`src/rtl/hamming23_syndrome_pipe_if.sv`:
```
// Handshake and data bundle for the Hamming(23,18) syndrome/error-locator stage.
// The slave view belongs to the pipeline; the master view belongs to whatever feeds and drains it.
interface hamming23_syndrome_pipe_if #(
  parameter int CNT_W = 16
);
  logic              in_valid;
  logic              in_ready;
  logic [22:0]       in_word;
  logic              out_valid;
  logic              out_ready;
  logic [22:0]       out_word;
  logic [22:0]       out_mask;
  logic [4:0]        out_syn;
  logic              out_corr;
  logic              out_uncorr;
  logic [CNT_W-1:0]  corr_cnt;
  logic [CNT_W-1:0]  uncorr_cnt;

  modport slave (
    input  in_valid, in_word, out_ready,
    output in_ready, out_valid, out_word, out_mask, out_syn,
           out_corr, out_uncorr, corr_cnt, uncorr_cnt
  );

  modport master (
    output in_valid, in_word, out_ready,
    input  in_ready, out_valid, out_word, out_mask, out_syn,
           out_corr, out_uncorr, corr_cnt, uncorr_cnt
  );
endinterface

```
`src/rtl/hamming23_syndrome_pipe.sv`:
```
// Two-stage Hamming(23,18) error locator: S1 computes the syndrome, S2 decodes it into a
// one-hot correction mask aligned with the received word, with saturating statistics.
module hamming23_syndrome_pipe #(
  parameter int CNT_W = 16
) (
  input  logic                    clk,
  input  logic                    rst_n,
  hamming23_syndrome_pipe_if.slave bus
);

  localparam logic [CNT_W-1:0] CNT_MAX = {CNT_W{1'b1}};
  localparam logic [CNT_W-1:0] CNT_ONE = {{(CNT_W-1){1'b0}}, 1'b1};

  // Syndrome is the XOR of the 1-based positions of every set bit.
  function automatic logic [4:0] calc_syn(input logic [22:0] w);
    logic [4:0] s;
    s = 5'd0;
    for (int i = 0; i < 23; i++) begin
      s = s ^ (w[i] ? 5'(i + 1) : 5'd0);
    end
    return s;
  endfunction

  // Returns {corr, uncorr, mask}.
  function automatic logic [24:0] decode_mask(input logic [4:0] syn);
    logic [24:0] r;
    if (syn == 5'd0) begin
      r = 25'd0;
    end else if (syn <= 5'd23) begin
      r = {1'b1, 1'b0, (23'd1 << (syn - 5'd1))};
    end else begin
      r = {1'b0, 1'b1, 23'd0};
    end
    return r;
  endfunction

  logic              alive_q, alive_d;
  logic              s1_valid_q, s1_valid_d;
  logic [22:0]       s1_word_q, s1_word_d;
  logic [4:0]        s1_syn_q, s1_syn_d;
  logic              s2_valid_q, s2_valid_d;
  logic [22:0]       s2_word_q, s2_word_d;
  logic [4:0]        s2_syn_q, s2_syn_d;
  logic [22:0]       s2_mask_q, s2_mask_d;
  logic              s2_corr_q, s2_corr_d;
  logic              s2_uncorr_q, s2_uncorr_d;
  logic [CNT_W-1:0]  corr_cnt_q, corr_cnt_d;
  logic [CNT_W-1:0]  uncorr_cnt_q, uncorr_cnt_d;
  logic              s2_adv_s, s1_adv_s, in_ready_s, out_xfer_s;
  logic [24:0]       dec_s;

  // Handshake, next-state of both stages and the saturating counters.
  always_comb begin
    out_xfer_s = s2_valid_q && bus.out_ready;
    s2_adv_s   = !s2_valid_q || out_xfer_s;
    s1_adv_s   = !s1_valid_q || s2_adv_s;
    // alive_q keeps in_ready low until the first edge after reset release.
    in_ready_s = alive_q && s1_adv_s;
    alive_d    = 1'b1;
    dec_s      = decode_mask(s1_syn_q);

    if (s1_adv_s) begin
      s1_valid_d = bus.in_valid && in_ready_s;
      s1_word_d  = bus.in_word;
      s1_syn_d   = calc_syn(bus.in_word);
    end else begin
      s1_valid_d = s1_valid_q;
      s1_word_d  = s1_word_q;
      s1_syn_d   = s1_syn_q;
    end

    if (s2_adv_s) begin
      s2_valid_d  = s1_valid_q;
      s2_word_d   = s1_word_q;
      s2_syn_d    = s1_syn_q;
      s2_corr_d   = dec_s[24];
      s2_uncorr_d = dec_s[23];
      s2_mask_d   = dec_s[22:0];
    end else begin
      s2_valid_d  = s2_valid_q;
      s2_word_d   = s2_word_q;
      s2_syn_d    = s2_syn_q;
      s2_corr_d   = s2_corr_q;
      s2_uncorr_d = s2_uncorr_q;
      s2_mask_d   = s2_mask_q;
    end

    if (out_xfer_s && s2_corr_q && (corr_cnt_q != CNT_MAX)) begin
      corr_cnt_d = corr_cnt_q + CNT_ONE;
    end else begin
      corr_cnt_d = corr_cnt_q;
    end

    if (out_xfer_s && s2_uncorr_q && (uncorr_cnt_q != CNT_MAX)) begin
      uncorr_cnt_d = uncorr_cnt_q + CNT_ONE;
    end else begin
      uncorr_cnt_d = uncorr_cnt_q;
    end
  end

  // Pipeline and statistics registers.
  always_ff @(posedge clk or negedge rst_n) begin
    if (!rst_n) begin
      alive_q      <= 1'b0;
      s1_valid_q   <= 1'b0;
      s1_word_q    <= 23'd0;
      s1_syn_q     <= 5'd0;
      s2_valid_q   <= 1'b0;
      s2_word_q    <= 23'd0;
      s2_syn_q     <= 5'd0;
      s2_mask_q    <= 23'd0;
      s2_corr_q    <= 1'b0;
      s2_uncorr_q  <= 1'b0;
      corr_cnt_q   <= {CNT_W{1'b0}};
      uncorr_cnt_q <= {CNT_W{1'b0}};
    end else begin
      alive_q      <= alive_d;
      s1_valid_q   <= s1_valid_d;
      s1_word_q    <= s1_word_d;
      s1_syn_q     <= s1_syn_d;
      s2_valid_q   <= s2_valid_d;
      s2_word_q    <= s2_word_d;
      s2_syn_q     <= s2_syn_d;
      s2_mask_q    <= s2_mask_d;
      s2_corr_q    <= s2_corr_d;
      s2_uncorr_q  <= s2_uncorr_d;
      corr_cnt_q   <= corr_cnt_d;
      uncorr_cnt_q <= uncorr_cnt_d;
    end
  end

  assign bus.in_ready   = in_ready_s;
  assign bus.out_valid  = s2_valid_q;
  assign bus.out_word   = s2_word_q;
  assign bus.out_mask   = s2_mask_q;
  assign bus.out_syn    = s2_syn_q;
  assign bus.out_corr   = s2_corr_q;
  assign bus.out_uncorr = s2_uncorr_q;
  assign bus.corr_cnt   = corr_cnt_q;
  assign bus.uncorr_cnt = uncorr_cnt_q;

endmodule

```
`src/flat_wrapper.sv`:
```
// flat-port wrapper written by rule: the top's interface ports become plain ports
module hamming23_syndrome_pipe_flat 
#(
  parameter int CNT_W = 16
)
  (clk, rst_n, bus_in_valid, bus_in_word, bus_out_ready, bus_in_ready, bus_out_valid, bus_out_word, bus_out_mask, bus_out_syn, bus_out_corr, bus_out_uncorr, bus_corr_cnt, bus_uncorr_cnt);
  hamming23_syndrome_pipe_if #(.CNT_W(CNT_W)) bus_i ();
  input  logic clk;
  input  logic rst_n;
  input wire logic [$bits(bus_i.in_valid)-1:0] bus_in_valid;
  input wire logic [$bits(bus_i.in_word)-1:0] bus_in_word;
  input wire logic [$bits(bus_i.out_ready)-1:0] bus_out_ready;
  output wire logic [$bits(bus_i.in_ready)-1:0] bus_in_ready;
  output wire logic [$bits(bus_i.out_valid)-1:0] bus_out_valid;
  output wire logic [$bits(bus_i.out_word)-1:0] bus_out_word;
  output wire logic [$bits(bus_i.out_mask)-1:0] bus_out_mask;
  output wire logic [$bits(bus_i.out_syn)-1:0] bus_out_syn;
  output wire logic [$bits(bus_i.out_corr)-1:0] bus_out_corr;
  output wire logic [$bits(bus_i.out_uncorr)-1:0] bus_out_uncorr;
  output wire logic [$bits(bus_i.corr_cnt)-1:0] bus_corr_cnt;
  output wire logic [$bits(bus_i.uncorr_cnt)-1:0] bus_uncorr_cnt;
  assign bus_i.in_valid = bus_in_valid;
  assign bus_i.in_word = bus_in_word;
  assign bus_i.out_ready = bus_out_ready;
  assign bus_in_ready = bus_i.in_ready;
  assign bus_out_valid = bus_i.out_valid;
  assign bus_out_word = bus_i.out_word;
  assign bus_out_mask = bus_i.out_mask;
  assign bus_out_syn = bus_i.out_syn;
  assign bus_out_corr = bus_i.out_corr;
  assign bus_out_uncorr = bus_i.out_uncorr;
  assign bus_corr_cnt = bus_i.corr_cnt;
  assign bus_uncorr_cnt = bus_i.uncorr_cnt;
  hamming23_syndrome_pipe #(.CNT_W(CNT_W)) u_core (.clk(clk), .rst_n(rst_n), .bus(bus_i));
endmodule
```
`config.mk`:
```
export PLATFORM = ihp-sg13g2
export DESIGN_NAME = hamming23_syndrome_pipe_flat
export DESIGN_NICKNAME = d
export VERILOG_FILES = /design/src/rtl/hamming23_syndrome_pipe_if.sv /design/src/rtl/hamming23_syndrome_pipe.sv /design/src/flat_wrapper.sv
export SDC_FILE = /design/constraint.sdc
export NUM_CORES = 1
export LEC_CHECK = 0
export BUFFER_PORTS_ARGS = -buffer_cell sg13g2_buf_2
export CORE_ASPECT_RATIO = 0.7
export CORE_MARGIN = 20
export CORE_UTILIZATION = 40
export DETAILED_ROUTE_END_ITERATION = 6
export GPL_TIMING_DRIVEN = 0
export PLACE_DENSITY = 0.65
export SYNTH_ARGS = -nofsm -noshare
export SYNTH_HDL_FRONTEND = slang
export SYNTH_SLANG_ARGS = --single-unit
```
`constraint.sdc`:
```
create_clock -name clk -period 1.1 [get_ports clk]
set_input_delay 0.055 -clock clk [delete_from_list [all_inputs] [get_ports clk]]
set_output_delay 0.055 -clock clk [all_outputs]
set_load 0.01 [all_outputs]
```
* Word level (Yosys, flattened, before mapping) *
Cells that the tools add are included.

word-level totals
  register bits after elaboration = 116
  output and inout port bits = 87

cells by class
  add/sub/neg operators = 3
  magnitude comparators = 1
  eq/ne operators = 2
  shifts and indexed selects = 1
  multiplexer cells = 25
  bitwise logic cells = 22
  reductions and logical operators = 12

operator list
  cell                     count
  $xor A5 B5 Y5            22
  $mux W25                 2
  $mux W5                  8
  $add A16 B1 Y16 const B  2
  $mux W4                  8
  $ne A16 B16 Y1 const B   2
  $shl A1 B5 Y23 const A   1
  $mux W3                  4
  $logic_and A1 B1 Y1      7
  $le A5 B5 Y1 const B     1
  $logic_not A5 Y1         1
  $sub A5 B1 Y5 const B    1
  $mux W2                  2
  $logic_not A1 Y1         2
  $logic_or A1 B1 Y1       2
  $mux W1                  1

* Logic depth before layout (Yosys ltp) *
Gate-level depths: netlist (run 1).

  word-level depth = 23
  mapped depth = 7
  mapped depth without buffers = 5

* Least setup slack after synthesis (run 1) *
Ideal clock, no wire load.

  path kind = register to register
  start = register u_core.uncorr_cnt_q[1], in the netlist u_core.bus.uncorr_cnt[1]
  end = register u_core.uncorr_cnt_q[14], in the netlist u_core.bus.uncorr_cnt[14]
  setup time = 122 ps
  data arrival time = 1,086 ps
  data required time = 978 ps
  setup slack = -108 ps
  stages on the path, launching flop included = 6
  buffers on the path = 0
  period minus slack after synthesis = 1,208 ps
  cells stage by stage = dfrbpq_1 nand4_1 or3_1 nor4_2 and3_1 mux2_1

between the ends
  word-level cells in the longest chain between the ends = 2

RTL lines
  element                                                                  line                            text
  from (decl)                                                              hamming23_syndrome_pipe.sv:48   logic [CNT_W-1:0] uncorr_cnt_q, uncorr_cnt_d;
  from (signal assigned)                                                   hamming23_syndrome_pipe.sv:115  uncorr_cnt_q <= {CNT_W{1'b0}};
  from (signal assigned)                                                   hamming23_syndrome_pipe.sv:128  uncorr_cnt_q <= uncorr_cnt_d;
  parallel branches: the longest is 2 deep, another holds $add A16 B1 Y16  -

Parallel ways; which one is timed is not known.
A chain may end at the register's enable or synchronous reset.

* Worst setup path in the final report (run 1) *
  start = register u_core.uncorr_cnt_q[2], in the netlist u_core.bus.uncorr_cnt[2]
  end = register u_core.uncorr_cnt_q[14], in the netlist u_core.bus.uncorr_cnt[14]

The elaborated chain is that of the path after synthesis.

==> impl_metrics.prom, run 1 <==
# TYPE chip_impl_metric gauge
chip_impl_info{name="status",value="finished, violations left"} 1
chip_impl_info{name="violations",value="fanout limit, setup timing"} 1
chip_impl_metric{name="syn-num-nets",unit=""} 436
chip_impl_info{name="synth.largest_area_cell",value="dfrbpq_1"} 1
chip_impl_metric{name="grt_max_degree",unit=""} 17
chip_impl_metric{name="viasPerCell",unit=""} 5.617
chip_impl_metric{name="worst-slew-pin-transition",unit="ns"} 0.2479
chip_impl_metric{name="final_nets",unit=""} 694
chip_impl_metric{name="sw_share",unit="%"} 19.74
chip_impl_metric{name="clk_latency",unit="ns"} 0.36
chip_impl_metric{name="io_pins",unit=""} 114
chip_impl_metric{name="clock_slew_seen_by_the_registers_of_the_worst_setup_and_hold_paths",unit="ns"} 0.02
chip_impl_metric{name="cell_internal_pwr",unit="W"} 0.01174
chip_impl_metric{name="cp_slowest_stage_delay",unit="ns"} 0.24
chip_impl_metric{name="cts_sinks",unit=""} 116
chip_impl_metric{name="io_buffers",unit=""} 113
chip_impl_info{name="cells_along_the_critical_path",value="nand4_1, or3_1, nor4_2, and3_1, mux2_1"} 1
chip_impl_metric{name="grt.total_usage",unit="%"} 7.307
chip_impl_metric{name="global_route.overflow_total",unit=""} 0
chip_impl_metric{name="place.detailed.hpwl",unit="um"} 14310
chip_impl_metric{name="power.clock.fraction",unit="%"} 41.2
chip_impl_metric{name="maximum_capacitance_violations",unit=""} 0
chip_impl_info{name="cp-endpoint",value="u_core.bus.uncorr_cnt[14]$_DFFE_PN0P_"} 1
chip_impl_metric{name="totalNegativeSetupSlack",unit="ns"} -1.137
chip_impl_metric{name="p_leak",unit="nW"} 671.2
chip_impl_metric{name="cts_htree_levels",unit=""} 5
chip_impl_metric{name="yosys.cell_types.count",unit=""} 27
chip_impl_metric{name="antenna_cells",unit=""} 0
chip_impl_metric{name="number_of_synthesis_warnings",unit=""} 1
chip_impl_metric{name="maxClockFrequency",unit="MHz"} 832.2
chip_impl_metric{name="fanout_violations",unit=""} 1
chip_impl_info{name="worst_setup_path_startpoint",value="u_core.bus.uncorr_cnt[2]$_DFFE_PN0P_"} 1
chip_impl_metric{name="preCtsSetupSlack",unit="ns"} -0.4903
chip_impl_metric{name="r2r_slack",unit="ns"} -0.10
chip_impl_metric{name="numCtsBuffers",unit=""} 49
chip_impl_metric{name="syn_to_final_growth",unit="%"} 43.20
chip_impl_metric{name="timing.critical_path.buf_inv",unit=""} 0
chip_impl_metric{name="die_w",unit="um"} 220.0
chip_impl_metric{name="wire_length_of_the_first_global_routing_pass",unit="um"} 30430
chip_impl_info{name="worst_reg2reg_path_startpoint",value="u_core.bus.uncorr_cnt[2]$_DFFE_PN0P_"} 1
chip_impl_metric{name="cp_data_required_time",unit="ns"} 1.34
chip_impl_metric{name="r2r.worst_path.cells",unit=""} 5
chip_impl_metric{name="crit_arrival",unit="ns"} 1.44
chip_impl_metric{name="postSynthRegisterBits",unit=""} 116
chip_impl_metric{name="worst-path-stages",unit=""} 5
chip_impl_metric{name="die_area",unit="um^2"} 36510
chip_impl_info{name="synth_most_common_cell",value="dfrbpq_1"} 1
chip_impl_metric{name="finalWeightedCongestion",unit=""} 0.5247
chip_impl_metric{name="synth_area_per_cell",unit="um^2"} 22.17
chip_impl_metric{name="worst_case_clock_skew",unit="ns"} 0.007077
chip_impl_metric{name="gate_count_of_the_mapped_netlist",unit=""} 409
chip_impl_metric{name="detail_route.wirelength.metal2",unit="um"} 10380
chip_impl_info{name="criticalPathCategory",value="flip-flop to flip-flop"} 1
chip_impl_metric{name="tap_cells",unit=""} 0
chip_impl_metric{name="antenna_viol_nets_final",unit=""} 0
chip_impl_metric{name="floorplan.core_area",unit="um^2"} 21710
chip_impl_metric{name="hold_violations",unit=""} 0
chip_impl_metric{name="post_dp_cell_area",unit="um^2"} 10330
chip_impl_metric{name="routed_wl",unit="um"} 20020
chip_impl_metric{name="route.detailed.wl_per_inst",unit="um"} 29.57
chip_impl_metric{name="post-route-min-period",unit="ns"} 1.202
chip_impl_metric{name="route.detailed.drc",unit=""} 0
chip_impl_info{name="synth.area.top_cells",value="dfrbpq_1, mux2_1, xnor2_1, nand2_1, o21ai_1"} 1
chip_impl_metric{name="grt_antenna_before_repair",unit=""} 0
chip_impl_metric{name="die_y",unit="um"} 166.0
chip_impl_metric{name="drv_slew",unit=""} 0
chip_impl_metric{name="critPathMaxFanout",unit=""} 4
chip_impl_metric{name="finalSetupViolations",unit=""} 19
chip_impl_metric{name="timing.final.crit_share",unit="%"} 109.2
chip_impl_metric{name="core_rows",unit=""} 32
chip_impl_metric{name="max_slew_margin",unit="%"} 90.11
chip_impl_metric{name="detailroute.wirelength.metal4",unit="um"} 126
chip_impl_metric{name="combined_area_of_all_synthesized_cells",unit="um^2"} 9068
chip_impl_metric{name="detailroute.via_count",unit=""} 3803
chip_impl_metric{name="fin_ws",unit="ns"} -0.1017
chip_impl_metric{name="p_seq_share",unit="%"} 47.0
chip_impl_metric{name="initial_utilization",unit="%"} 41.76
chip_impl_info{name="critical_path.startpoint_type",value="flip-flop"} 1
chip_impl_metric{name="ir_drop",unit="mV"} 25.14
chip_impl_metric{name="first_global_vias",unit=""} 4214
chip_impl_info{name="grt_setup_unrepaired",value="true"} 1
chip_impl_metric{name="finalPower",unit="W"} 0.01463
chip_impl_info{name="tritoncts",value="built"} 1
chip_impl_metric{name="synth-seq-area-share",unit="%"} 62.67
chip_impl_metric{name="metal3_length",unit="um"} 9520
chip_impl_metric{name="power_switching",unit="W"} 0.002889
chip_impl_info{name="worst_min_delay_path_class",value="input pin to asynchronous set/reset pin"} 1
chip_impl_info{name="cpLargestDelayFamily",value="simple AND/OR/NAND/NOR gates"} 1
chip_impl_info{name="yosys_most_used_dff",value="dfrbpq_1"} 1
chip_impl_metric{name="synth_largest_type_area_fraction",unit="%"} 62.67
chip_impl_metric{name="cellPowerDensity",unit="nW/um^2"} 1127
chip_impl_info{name="slowest_stage",value="or3_1"} 1
chip_impl_info{name="worstReg2RegEnd",value="u_core.bus.uncorr_cnt[14]$_DFFE_PN0P_"} 1
chip_impl_metric{name="drt_first_iter_violations",unit=""} 118
chip_impl_info{name="synth_top_cells_by_count",value="dfrbpq_1, mux2_1, nand2_1, xnor2_1, o21ai_1"} 1
chip_impl_info{name="worst_setup_path_end_kind",value="flip-flop"} 1
chip_impl_metric{name="power.share.combinational",unit="%"} 11.8
chip_impl_metric{name="fin_area",unit="um^2"} 12990
chip_impl_metric{name="cts_buffer_depth",unit=""} 3
chip_impl_metric{name="drt_pre_antenna_iters",unit=""} 6
chip_impl_metric{name="whs",unit="ns"} 0.06536
chip_impl_info{name="clock_tree.root_cell",value="buf_8"} 1
chip_impl_metric{name="fraction_of_layout_instances_using_a_drive_strength_above_1",unit="%"} 33.23
==> flip-flops by register name, indices dropped and copies added, names as in the netlist <==
| name | flops |
|---|---|
| u_core.alive_q | 1 |
| u_core.bus.out_mask | 23 |
| u_core.bus.out_valid | 1 |
| u_core.bus.out_uncorr | 1 |
| u_core.bus.out_word | 23 |
| u_core.s1_syn_q | 5 |
| u_core.bus.out_syn | 5 |
| u_core.s1_word_q | 23 |
| u_core.bus.corr_cnt | 16 |
| u_core.bus.uncorr_cnt | 16 |
| u_core.bus.out_corr | 1 |
| u_core.s1_valid_q | 1 |
==> layout by cell type (no fill, tap or decap), types with 2 or more instances in the layout <==
cell and n:
buf_2 121, dfrbpq_1 99, mux2_1 56, buf_1 55, xnor2_1 47, buf_8 45, nand2_1 43, o21ai_1 25
dlygate4sd3_1 24, inv_1 20, buf_16 18, dfrbpq_2 17, nand3_1 16, nand2b_1 10, xor2_1 9, nor2_1 9
a21oi_1 8, nand4_1 7, buf_4 6, nor2b_1 6, nand2_2 5, and2_1 5, or2_1 4, nor4_2 3
nor3_1 3, nor3_2 3, nor2_2 3, a21oi_2 2
==> metrics by stage <==
step	utilization (%)	cells
finish	59.80	677
detailed placement	47.57	552
CTS	58.71	661
global placement	46.57	522
global route	59.80	677
floorplan	-	409
==> kinds of logic after synthesis <==
group,Yosys count,share of synthesized area [%]
flops,116,62.67
xor+xnor,56,8.964
mux,56,11.20
other cells,1,0.08003
buf+inv,21,1.561
compound gates,36,3.641
simple gates,123,11.88
==> power groups by stage <==
stage | Clock (W) | Combinational, W | Sequential [W]
after global routing | 0.00633 | 0.00190 | 0.00693
after global placement | 0 | 0.00153 | 0.00689
after detailed placement | 0 | 0.00158 | 0.00690
after CTS | 0.00611 | 0.00171 | 0.00687
final | 0.00603 | 0.00173 | 0.00687
after floorplan | 0 | 0.000743 | 0.00690
==> area by class of cell <==
cell class / instances / area [um^2]
Multi-Input combinational cell: 271 / 3302
Inverter: 8 / 43.55
Buffer: 10 / 114.3
Fill cell: 1054 / 8729
Clock buffer: 49 / 1504
Timing Repair Buffer: 210 / 2235
Tie cell: 1 / 7.258
Clock inverter: 12 / 65.32
Sequential cell: 116 / 5714
==> routing by layer <==
layer	up-vias	GRT usage, %	part of all wire, %
Metal4	0	0	0.63
Metal5	-	0	0
Metal1	2013	-	-
Metal3	27	12.79	48
Metal2	1763	16.81	52
==> worst min-delay path by stage <==
stage	from	to	slack [ns]	cells past startpoint
6_report	rst_n	u_core.bus.uncorr_cnt[2]$_DFFE_PN0P_	0.07	2
5_1_grt	rst_n	u_core.bus.out_mask[6]$_DFFE_PN0P_	0.07	2
4_1_cts	bus_out_ready	u_core.bus.corr_cnt[0]$_DFFE_PN0P_	0.0009	4
3_5_place_dp	bus_in_valid	u_core.s1_valid_q$_DFFE_PN0P_	0.24	3
3_3_place_gp	bus_in_valid	u_core.s1_valid_q$_DFFE_PN0P_	0.23	3
2_1_floorplan	rst_n	u_core.alive_q$_DFF_PN0_	0.15	0
==> timing repair <==
item | CTS | global route
hold endpoints to repair | 25 | 0
pin swaps | 17 | 18
gates resized for setup | 46 | 34
cloned | 0 | 0
endpoints found under the setup margin | 98 | 54
setup buffers | 24 | 19
hold buffers | 24 | 0
No activity file was read; power rests on OpenSTA's default activity.
==> run 2, diff against run 1 <==
--- a/config.mk
+++ b/config.mk
@@ -12,6 +12,8 @@
 export DETAILED_ROUTE_END_ITERATION = 6
 export GPL_TIMING_DRIVEN = 0
 export PLACE_DENSITY = 0.65
+export REMOVE_ABC_BUFFERS = 1
+export SKIP_CTS_REPAIR_TIMING = 1
 export SYNTH_ARGS = -nofsm -noshare
 export SYNTH_HDL_FRONTEND = slang
 export SYNTH_SLANG_ARGS = --single-unit
==> run 2 against run 1 <==
Net effect: the run still ends with fanout limit, setup timing unresolved; first-iteration DRC count up 6.8%; worst hold slack worse by 0.042 ns; core utilization decreased by 0.31 points; routed wire length decreased by 4.9%; register-to-register slack worse by 0.03 ns; non-clock buffer count is 3 lower; global-route usage decreased by 0.40 points; largest cell class unchanged; highest routed layer unchanged.
==> impl_metrics.prom, run 2 (synthesized netlist as in run 1, its figures left out) <==
# TYPE chip_impl_metric gauge
chip_impl_metric{name="antenna_cells",unit=""} 0
chip_impl_metric{name="fin_area",unit="um^2"} 12920
chip_impl_metric{name="hold_violations",unit=""} 0
chip_impl_metric{name="tap_cells",unit=""} 0
chip_impl_metric{name="cts_buffer_depth",unit=""} 3
chip_impl_info{name="cpLargestDelayFamily",value="buffers and inverters"} 1
chip_impl_metric{name="whs",unit="ns"} 0.02346
chip_impl_metric{name="post_dp_cell_area",unit="um^2"} 10270
chip_impl_metric{name="place.detailed.hpwl",unit="um"} 14130
chip_impl_metric{name="die_w",unit="um"} 220.0
chip_impl_metric{name="die_y",unit="um"} 166.0
chip_impl_metric{name="detailroute.wirelength.metal4",unit="um"} 52
chip_impl_metric{name="core_rows",unit=""} 32
chip_impl_metric{name="cts_sinks",unit=""} 116
chip_impl_metric{name="maxClockFrequency",unit="MHz"} 784.9
chip_impl_metric{name="grt.total_usage",unit="%"} 6.903
chip_impl_metric{name="detail_route.wirelength.metal2",unit="um"} 10090
chip_impl_metric{name="io_pins",unit=""} 114
chip_impl_metric{name="global_route.overflow_total",unit=""} 0
chip_impl_metric{name="initial_utilization",unit="%"} 41.76
chip_impl_info{name="cells_along_the_critical_path",value="nor2b_2, buf_2, buf_8, buf_16, nand2_2, buf_8, and2_1, buf_2"} 1
chip_impl_metric{name="worst-slew-pin-transition",unit="ns"} 0.2583
chip_impl_metric{name="io_buffers",unit=""} 113
chip_impl_metric{name="fin_ws",unit="ns"} -0.1741
chip_impl_metric{name="wire_length_of_the_first_global_routing_pass",unit="um"} 28500
chip_impl_info{name="mostFrequentLayoutCells",value="buf_2, dfrbpq_1, buf_1, mux2_1, xnor2_1"} 1
chip_impl_metric{name="cp_data_required_time",unit="ns"} 1.04
chip_impl_metric{name="worst_case_clock_skew",unit="ns"} 0.01126
chip_impl_metric{name="die_area",unit="um^2"} 36510
chip_impl_info{name="criticalPathCategory",value="flip-flop to output port"} 1
chip_impl_metric{name="floorplan.core_area",unit="um^2"} 21710
chip_impl_info{name="most_common_cell_after_layout_fill_and_taps_aside",value="buf_2"} 1
chip_impl_metric{name="ir_drop",unit="mV"} 59.76
chip_impl_info{name="slowest_stage",value="dfrbpq_2"} 1
chip_impl_metric{name="finalPower",unit="W"} 0.01458
chip_impl_info{name="grt_setup_unrepaired",value="true"} 1
chip_impl_info{name="top_signal_layer_used",value="Metal4"} 1
chip_impl_metric{name="drt_first_iter_violations",unit=""} 126
chip_impl_metric{name="finalSetupViolations",unit=""} 23
chip_impl_metric{name="grt_max_degree",unit=""} 17
chip_impl_metric{name="totalNegativeSetupSlack",unit="ns"} -0.9529
chip_impl_info{name="violations",value="fanout limit, setup timing"} 1
chip_impl_metric{name="fraction_of_layout_instances_using_a_drive_strength_above_1",unit="%"} 32.64
chip_impl_metric{name="clock_slew_seen_by_the_registers_of_the_worst_setup_and_hold_paths",unit="ns"} 0.02
chip_impl_metric{name="post-route-min-period",unit="ns"} 1.274
chip_impl_info{name="status",value="finished, violations left"} 1
chip_impl_info{name="clock_tree.root_cell",value="buf_8"} 1
chip_impl_info{name="tritoncts",value="built"} 1
chip_impl_info{name="worst_min_delay_path_class",value="input pin to flip-flop"} 1
chip_impl_metric{name="route.detailed.drc",unit=""} 0
chip_impl_metric{name="fanout_violations",unit=""} 1
chip_impl_metric{name="finalWeightedCongestion",unit=""} 0.5221
chip_impl_metric{name="final_nets",unit=""} 691
chip_impl_metric{name="numCtsBuffers",unit=""} 49
chip_impl_metric{name="critPathMaxFanout",unit=""} 6
chip_impl_metric{name="maximum_capacitance_violations",unit=""} 0
chip_impl_metric{name="drv_slew",unit=""} 0
chip_impl_metric{name="timing.critical_path.buf_inv",unit=""} 5
chip_impl_metric{name="crit_arrival",unit="ns"} 1.22
chip_impl_metric{name="grt_antenna_before_repair",unit=""} 0
chip_impl_metric{name="syn_to_final_growth",unit="%"} 42.46
chip_impl_metric{name="drt_pre_antenna_iters",unit=""} 4
chip_impl_metric{name="first_global_vias",unit=""} 3885
chip_impl_metric{name="max_slew_margin",unit="%"} 89.70
chip_impl_metric{name="routed_wl",unit="um"} 19040
chip_impl_metric{name="antenna_viol_nets_final",unit=""} 0
chip_impl_metric{name="metal3_length",unit="um"} 8888
chip_impl_info{name="worst_setup_path_end_kind",value="output port"} 1
chip_impl_metric{name="route.detailed.wl_per_inst",unit="um"} 28.24
chip_impl_metric{name="cts_htree_levels",unit=""} 5
chip_impl_metric{name="timing.final.crit_share",unit="%"} 115.8
chip_impl_metric{name="cp_slowest_stage_delay",unit="ns"} 0.19
chip_impl_metric{name="detailroute.via_count",unit=""} 3720
chip_impl_metric{name="viasPerCell",unit=""} 5.519
chip_impl_metric{name="utilization_after_layout",unit="%"} 59.49
chip_impl_metric{name="cellPowerDensity",unit="nW/um^2"} 1129
chip_impl_info{name="critical_path.startpoint_type",value="flip-flop"} 1
chip_impl_metric{name="p_leak",unit="nW"} 668.0
chip_impl_metric{name="clk_latency",unit="ns"} 0.36
==> run 2: path summary, 6_finish.rpt <==
check                                            startpoint                               endpoint  slack, ns  depth (start not counted)
setup / recovery           u_core.bus.out_valid$_DFFE_PN0P_                           bus_in_ready      -0.17                          8
hold / removal                                bus_out_ready     u_core.bus.corr_cnt[4]$_DFFE_PN0P_       0.02                          4
min in group asynchronous                             rst_n       u_core.bus.out_valid$_DFFE_PN0P_       0.22                          3
max in group asynchronous                             rst_n     u_core.bus.corr_cnt[9]$_DFFE_PN0P_       0.33                          5
setup reg to reg           u_core.bus.out_valid$_DFFE_PN0P_  u_core.bus.uncorr_cnt[14]$_DFFE_PN0P_      -0.13                          6
hold reg to reg                    u_core.alive_q$_DFF_PN0_          u_core.s1_valid_q$_DFFE_PN0P_       0.28                          2
==> run 2: power breakdown <==
part	switching [W]	internal (W)	total (W)
clock	0.00165	0.00433	0.00599
combinational	0.000867	0.000871	0.00174
sequential	0.000331	0.00653	0.00686
total	0.00285	0.0117	0.0146
==> run 2: through the flow <==
step	setup slack, ns	std cells
final	-0.1741	674
after global routing	-0.2441	674
after CTS	-0.9219	608
after detailed placement	-0.7313	547
after global placement	-2.513	509
after floorplan	-1.465	396
==> run 2: layout make-up <==
cell class	instances	area, um^2
Sequential cell	116	5717
Tie cell	1	7.258
Multi-Input combinational cell	271	3313
Clock inverter	12	65.32
Inverter	8	43.55
Timing Repair Buffer	217	2268
Fill cell	1073	8796
Clock buffer	49	1504
==> run 2: per-layer routing <==
metal,up-vias,GRT usage (%)
Metal1,2007,-
Metal2,1697,16.06
Metal3,16,11.94
Metal4,0,0
Metal5,-,0
==> run 2: tightest hold or removal path, cell delays in order <==
cell and delay, ns:
buf_2 0.08, and3_1 0.09, a21oi_1 0.08, nor2_1 0.03
==> run 3, diff against run 2 <==
--- a/config.mk
+++ b/config.mk
@@ -12,7 +12,9 @@
 export DETAILED_ROUTE_END_ITERATION = 6
 export GPL_TIMING_DRIVEN = 0
 export PLACE_DENSITY = 0.65
+export RECOVER_POWER = 100
 export REMOVE_ABC_BUFFERS = 1
+export SETUP_SLACK_MARGIN = 0.4
 export SKIP_CTS_REPAIR_TIMING = 1
 export SYNTH_ARGS = -nofsm -noshare
 export SYNTH_HDL_FRONTEND = slang
==> run 3 against run 2 <==
Net effect: the flow finishes with violations (hold timing, fanout limit, setup timing); clock-buffer cell count is the same; first-iteration DRC count shrank 14%; sequential power grew 2%; worst setup slack lost 0.0016 ns; routed wire length grew 6.2%; total power grew 6.8%; core utilization grew 8.7 points; global-route usage is the same; combinational power grew 49%; die area is the same; cell count grew 8.6%; sequential share of layout area shrank 5.2 points; critical endpoint unchanged; largest power group unchanged; highest routed layer is now Metal5.
==> impl_metrics.prom, run 3 (synthesized netlist as in run 1, its figures left out) <==
# TYPE chip_impl_metric gauge
chip_impl_metric{name="power_switching",unit="W"} 0.003038
chip_impl_metric{name="numCtsBuffers",unit=""} 49
chip_impl_metric{name="initial_utilization",unit="%"} 41.76
chip_impl_info{name="critical_path.startpoint_type",value="flip-flop"} 1
chip_impl_info{name="most_common_cell_after_layout_fill_and_taps_aside",value="buf_1"} 1
chip_impl_metric{name="p_seq_share",unit="%"} 44.9
chip_impl_metric{name="cp_slowest_stage_delay",unit="ns"} 0.19
chip_impl_metric{name="hold_violations",unit=""} 1
chip_impl_metric{name="worst_case_clock_skew",unit="ns"} 0.01263
chip_impl_metric{name="antenna_viol_nets_final",unit=""} 0
chip_impl_info{name="cells_along_the_critical_path",value="nor2b_2, buf_8, buf_16, buf_16, nand2_2, buf_8, and2_1, buf_2"} 1
chip_impl_metric{name="die_area",unit="um^2"} 36510
chip_impl_metric{name="max_slew_margin",unit="%"} 90.25
chip_impl_info{name="mostFrequentLayoutCells",value="buf_1, buf_8, dfrbpq_1, buf_2"} 1
chip_impl_metric{name="fin_ws",unit="ns"} -0.1757
chip_impl_metric{name="preCtsSetupSlack",unit="ns"} -0.7313
chip_impl_metric{name="finalPower",unit="W"} 0.01557
chip_impl_info{name="criticalPathCategory",value="flip-flop to output port"} 1
chip_impl_info{name="worst_setup_path_end_kind",value="output port"} 1
chip_impl_metric{name="viasPerCell",unit=""} 5.299
chip_impl_metric{name="metal3_length",unit="um"} 9072
chip_impl_metric{name="grt_antenna_before_repair",unit=""} 0
chip_impl_info{name="tritoncts",value="built"} 1
chip_impl_metric{name="power.share.combinational",unit="%"} 16.6
chip_impl_metric{name="place.detailed.hpwl",unit="um"} 14130
chip_impl_metric{name="timing.critical_path.buf_inv",unit=""} 5
chip_impl_metric{name="fanout_violations",unit=""} 1
chip_impl_metric{name="cellPowerDensity",unit="nW/um^2"} 1052
chip_impl_metric{name="first_global_vias",unit=""} 3885
chip_impl_info{name="clock_tree.root_cell",value="buf_8"} 1
chip_impl_metric{name="cts_sinks",unit=""} 116
chip_impl_metric{name="io_pins",unit=""} 114
chip_impl_metric{name="maximum_capacitance_violations",unit=""} 0
chip_impl_metric{name="drt_pre_antenna_iters",unit=""} 4
chip_impl_metric{name="clock_slew_seen_by_the_registers_of_the_worst_setup_and_hold_paths",unit="ns"} 0.03
chip_impl_metric{name="detail_route.wirelength.metal2",unit="um"} 11070
chip_impl_metric{name="ir_drop",unit="mV"} 17.79
chip_impl_metric{name="power.clock.fraction",unit="%"} 38.5
chip_impl_metric{name="syn_to_final_growth",unit="%"} 63.21
chip_impl_metric{name="floorplan.core_area",unit="um^2"} 21710
chip_impl_info{name="worst_min_delay_path_class",value="input pin to flip-flop"} 1
chip_impl_metric{name="final_nets",unit=""} 749
chip_impl_metric{name="cp_data_required_time",unit="ns"} 1.04
chip_impl_metric{name="routed_wl",unit="um"} 20220
chip_impl_metric{name="wire_length_of_the_first_global_routing_pass",unit="um"} 28500
chip_impl_info{name="violations",value="hold timing, fanout limit, setup timing"} 1
chip_impl_metric{name="sw_share",unit="%"} 19.51
chip_impl_metric{name="post_dp_cell_area",unit="um^2"} 10270
chip_impl_metric{name="timing.final.crit_share",unit="%"} 116.0
chip_impl_metric{name="detailroute.via_count",unit=""} 3879
chip_impl_metric{name="detailroute.wirelength.metal4",unit="um"} 74
chip_impl_metric{name="fin_area",unit="um^2"} 14800
chip_impl_metric{name="io_buffers",unit=""} 113
chip_impl_metric{name="drv_slew",unit=""} 0
chip_impl_info{name="grt_setup_unrepaired",value="true"} 1
chip_impl_metric{name="p_leak",unit="nW"} 605.9
chip_impl_info{name="cpLargestDelayFamily",value="buffers and inverters"} 1
chip_impl_metric{name="grt.total_usage",unit="%"} 6.903
chip_impl_metric{name="clk_latency",unit="ns"} 0.37
chip_impl_metric{name="antenna_cells",unit=""} 0
chip_impl_metric{name="finalWeightedCongestion",unit=""} 0.5221
chip_impl_metric{name="cts_htree_levels",unit=""} 5
chip_impl_metric{name="grt_max_degree",unit=""} 17
chip_impl_info{name="slowest_stage",value="dfrbpq_2"} 1
chip_impl_metric{name="cts_buffer_depth",unit=""} 3
chip_impl_info{name="status",value="finished, violations left"} 1
chip_impl_metric{name="drt_first_iter_violations",unit=""} 108
chip_impl_metric{name="global_route.overflow_total",unit=""} 0
chip_impl_metric{name="core_rows",unit=""} 32
chip_impl_metric{name="whs",unit="ns"} -0.03259
chip_impl_metric{name="route.detailed.wl_per_inst",unit="um"} 27.62
chip_impl_metric{name="maxClockFrequency",unit="MHz"} 783.9
chip_impl_metric{name="die_y",unit="um"} 166.0
chip_impl_metric{name="utilization_after_layout",unit="%"} 68.16
chip_impl_metric{name="finalSetupViolations",unit=""} 28
chip_impl_metric{name="crit_arrival",unit="ns"} 1.22
chip_impl_metric{name="fraction_of_layout_instances_using_a_drive_strength_above_1",unit="%"} 38.25
chip_impl_metric{name="worst-slew-pin-transition",unit="ns"} 0.2446
chip_impl_metric{name="critPathMaxFanout",unit=""} 6
chip_impl_metric{name="cell_internal_pwr",unit="W"} 0.01254
chip_impl_metric{name="die_w",unit="um"} 220.0
chip_impl_metric{name="post-route-min-period",unit="ns"} 1.276
chip_impl_metric{name="route.detailed.drc",unit=""} 0
chip_impl_metric{name="tap_cells",unit=""} 0
run 3: final cells by class:
cell class,count,area (um^2)
fill,936,6915
clock buffer,49,1504
timing repair buffer,275,4028
inverter,8,48.99
clock inverter,12,65.32
tie,1,7.258
sequential,116,5784
multi-input combinational,271,3362
run 3: worst paths after layout:
path	cells past startpoint	from	to	slack, ns
max in group asynchronous	5	rst_n	u_core.bus.out_mask[17]$_DFFE_PN0P_	0.31
worst max-delay path	8	u_core.bus.out_valid$_DFFE_PN0P_	bus_in_ready	-0.18
worst min register to register	2	u_core.bus.out_mask[0]$_DFFE_PN0P_	u_core.bus.out_mask[0]$_DFFE_PN0P_	0.29
worst max register to register	11	u_core.bus.out_valid$_DFFE_PN0P_	u_core.s1_word_q[3]$_DFFE_PN0P_	-0.16
worst min-delay path	4	bus_out_ready	u_core.bus.corr_cnt[0]$_DFFE_PN0P_	-0.03
min in group asynchronous	3	rst_n	u_core.bus.out_word[5]$_DFFE_PN0P_	0.23
run 3: worst min-delay path, cell delays in order:
cell	delay (ns)
buf_2	0.08
nand3_1	0.06
a21oi_2	0.05
xor2_1	0.05
run 3: layer usage:
| metal | part of all wire, % | up-vias | track usage, % |
|---|---|---|---|
| Metal1 | - | 2119 | - |
| Metal3 | 45 | 19 | 11.94 |
| Metal4 | 0.37 | 2 | 0 |
| Metal2 | 55 | 1739 | 16.06 |
| Metal5 | 0.030 | - | 0 |
run 3: power by group through the flow:
stage / Combinational, W / Sequential, W / Clock, W
final: 0.00259 / 0.00699 / 0.00599
after global placement: 0.00151 / 0.00689 / 0
after CTS: 0.00160 / 0.00685 / 0.00603
after detailed placement: 0.00160 / 0.00688 / 0
after global routing: 0.00279 / 0.00704 / 0.00628
after floorplan: 0.000714 / 0.00691 / 0
run 3: through the flow:
stage	TNS (ns)	instances
2_1_floorplan	-56.80	396
3_3_place_gp	-181.81	509
3_5_place_dp	-24.72	547
4_1_cts	-25.61	608
5_1_grt	-4.068	732
6_report	-1.549	732
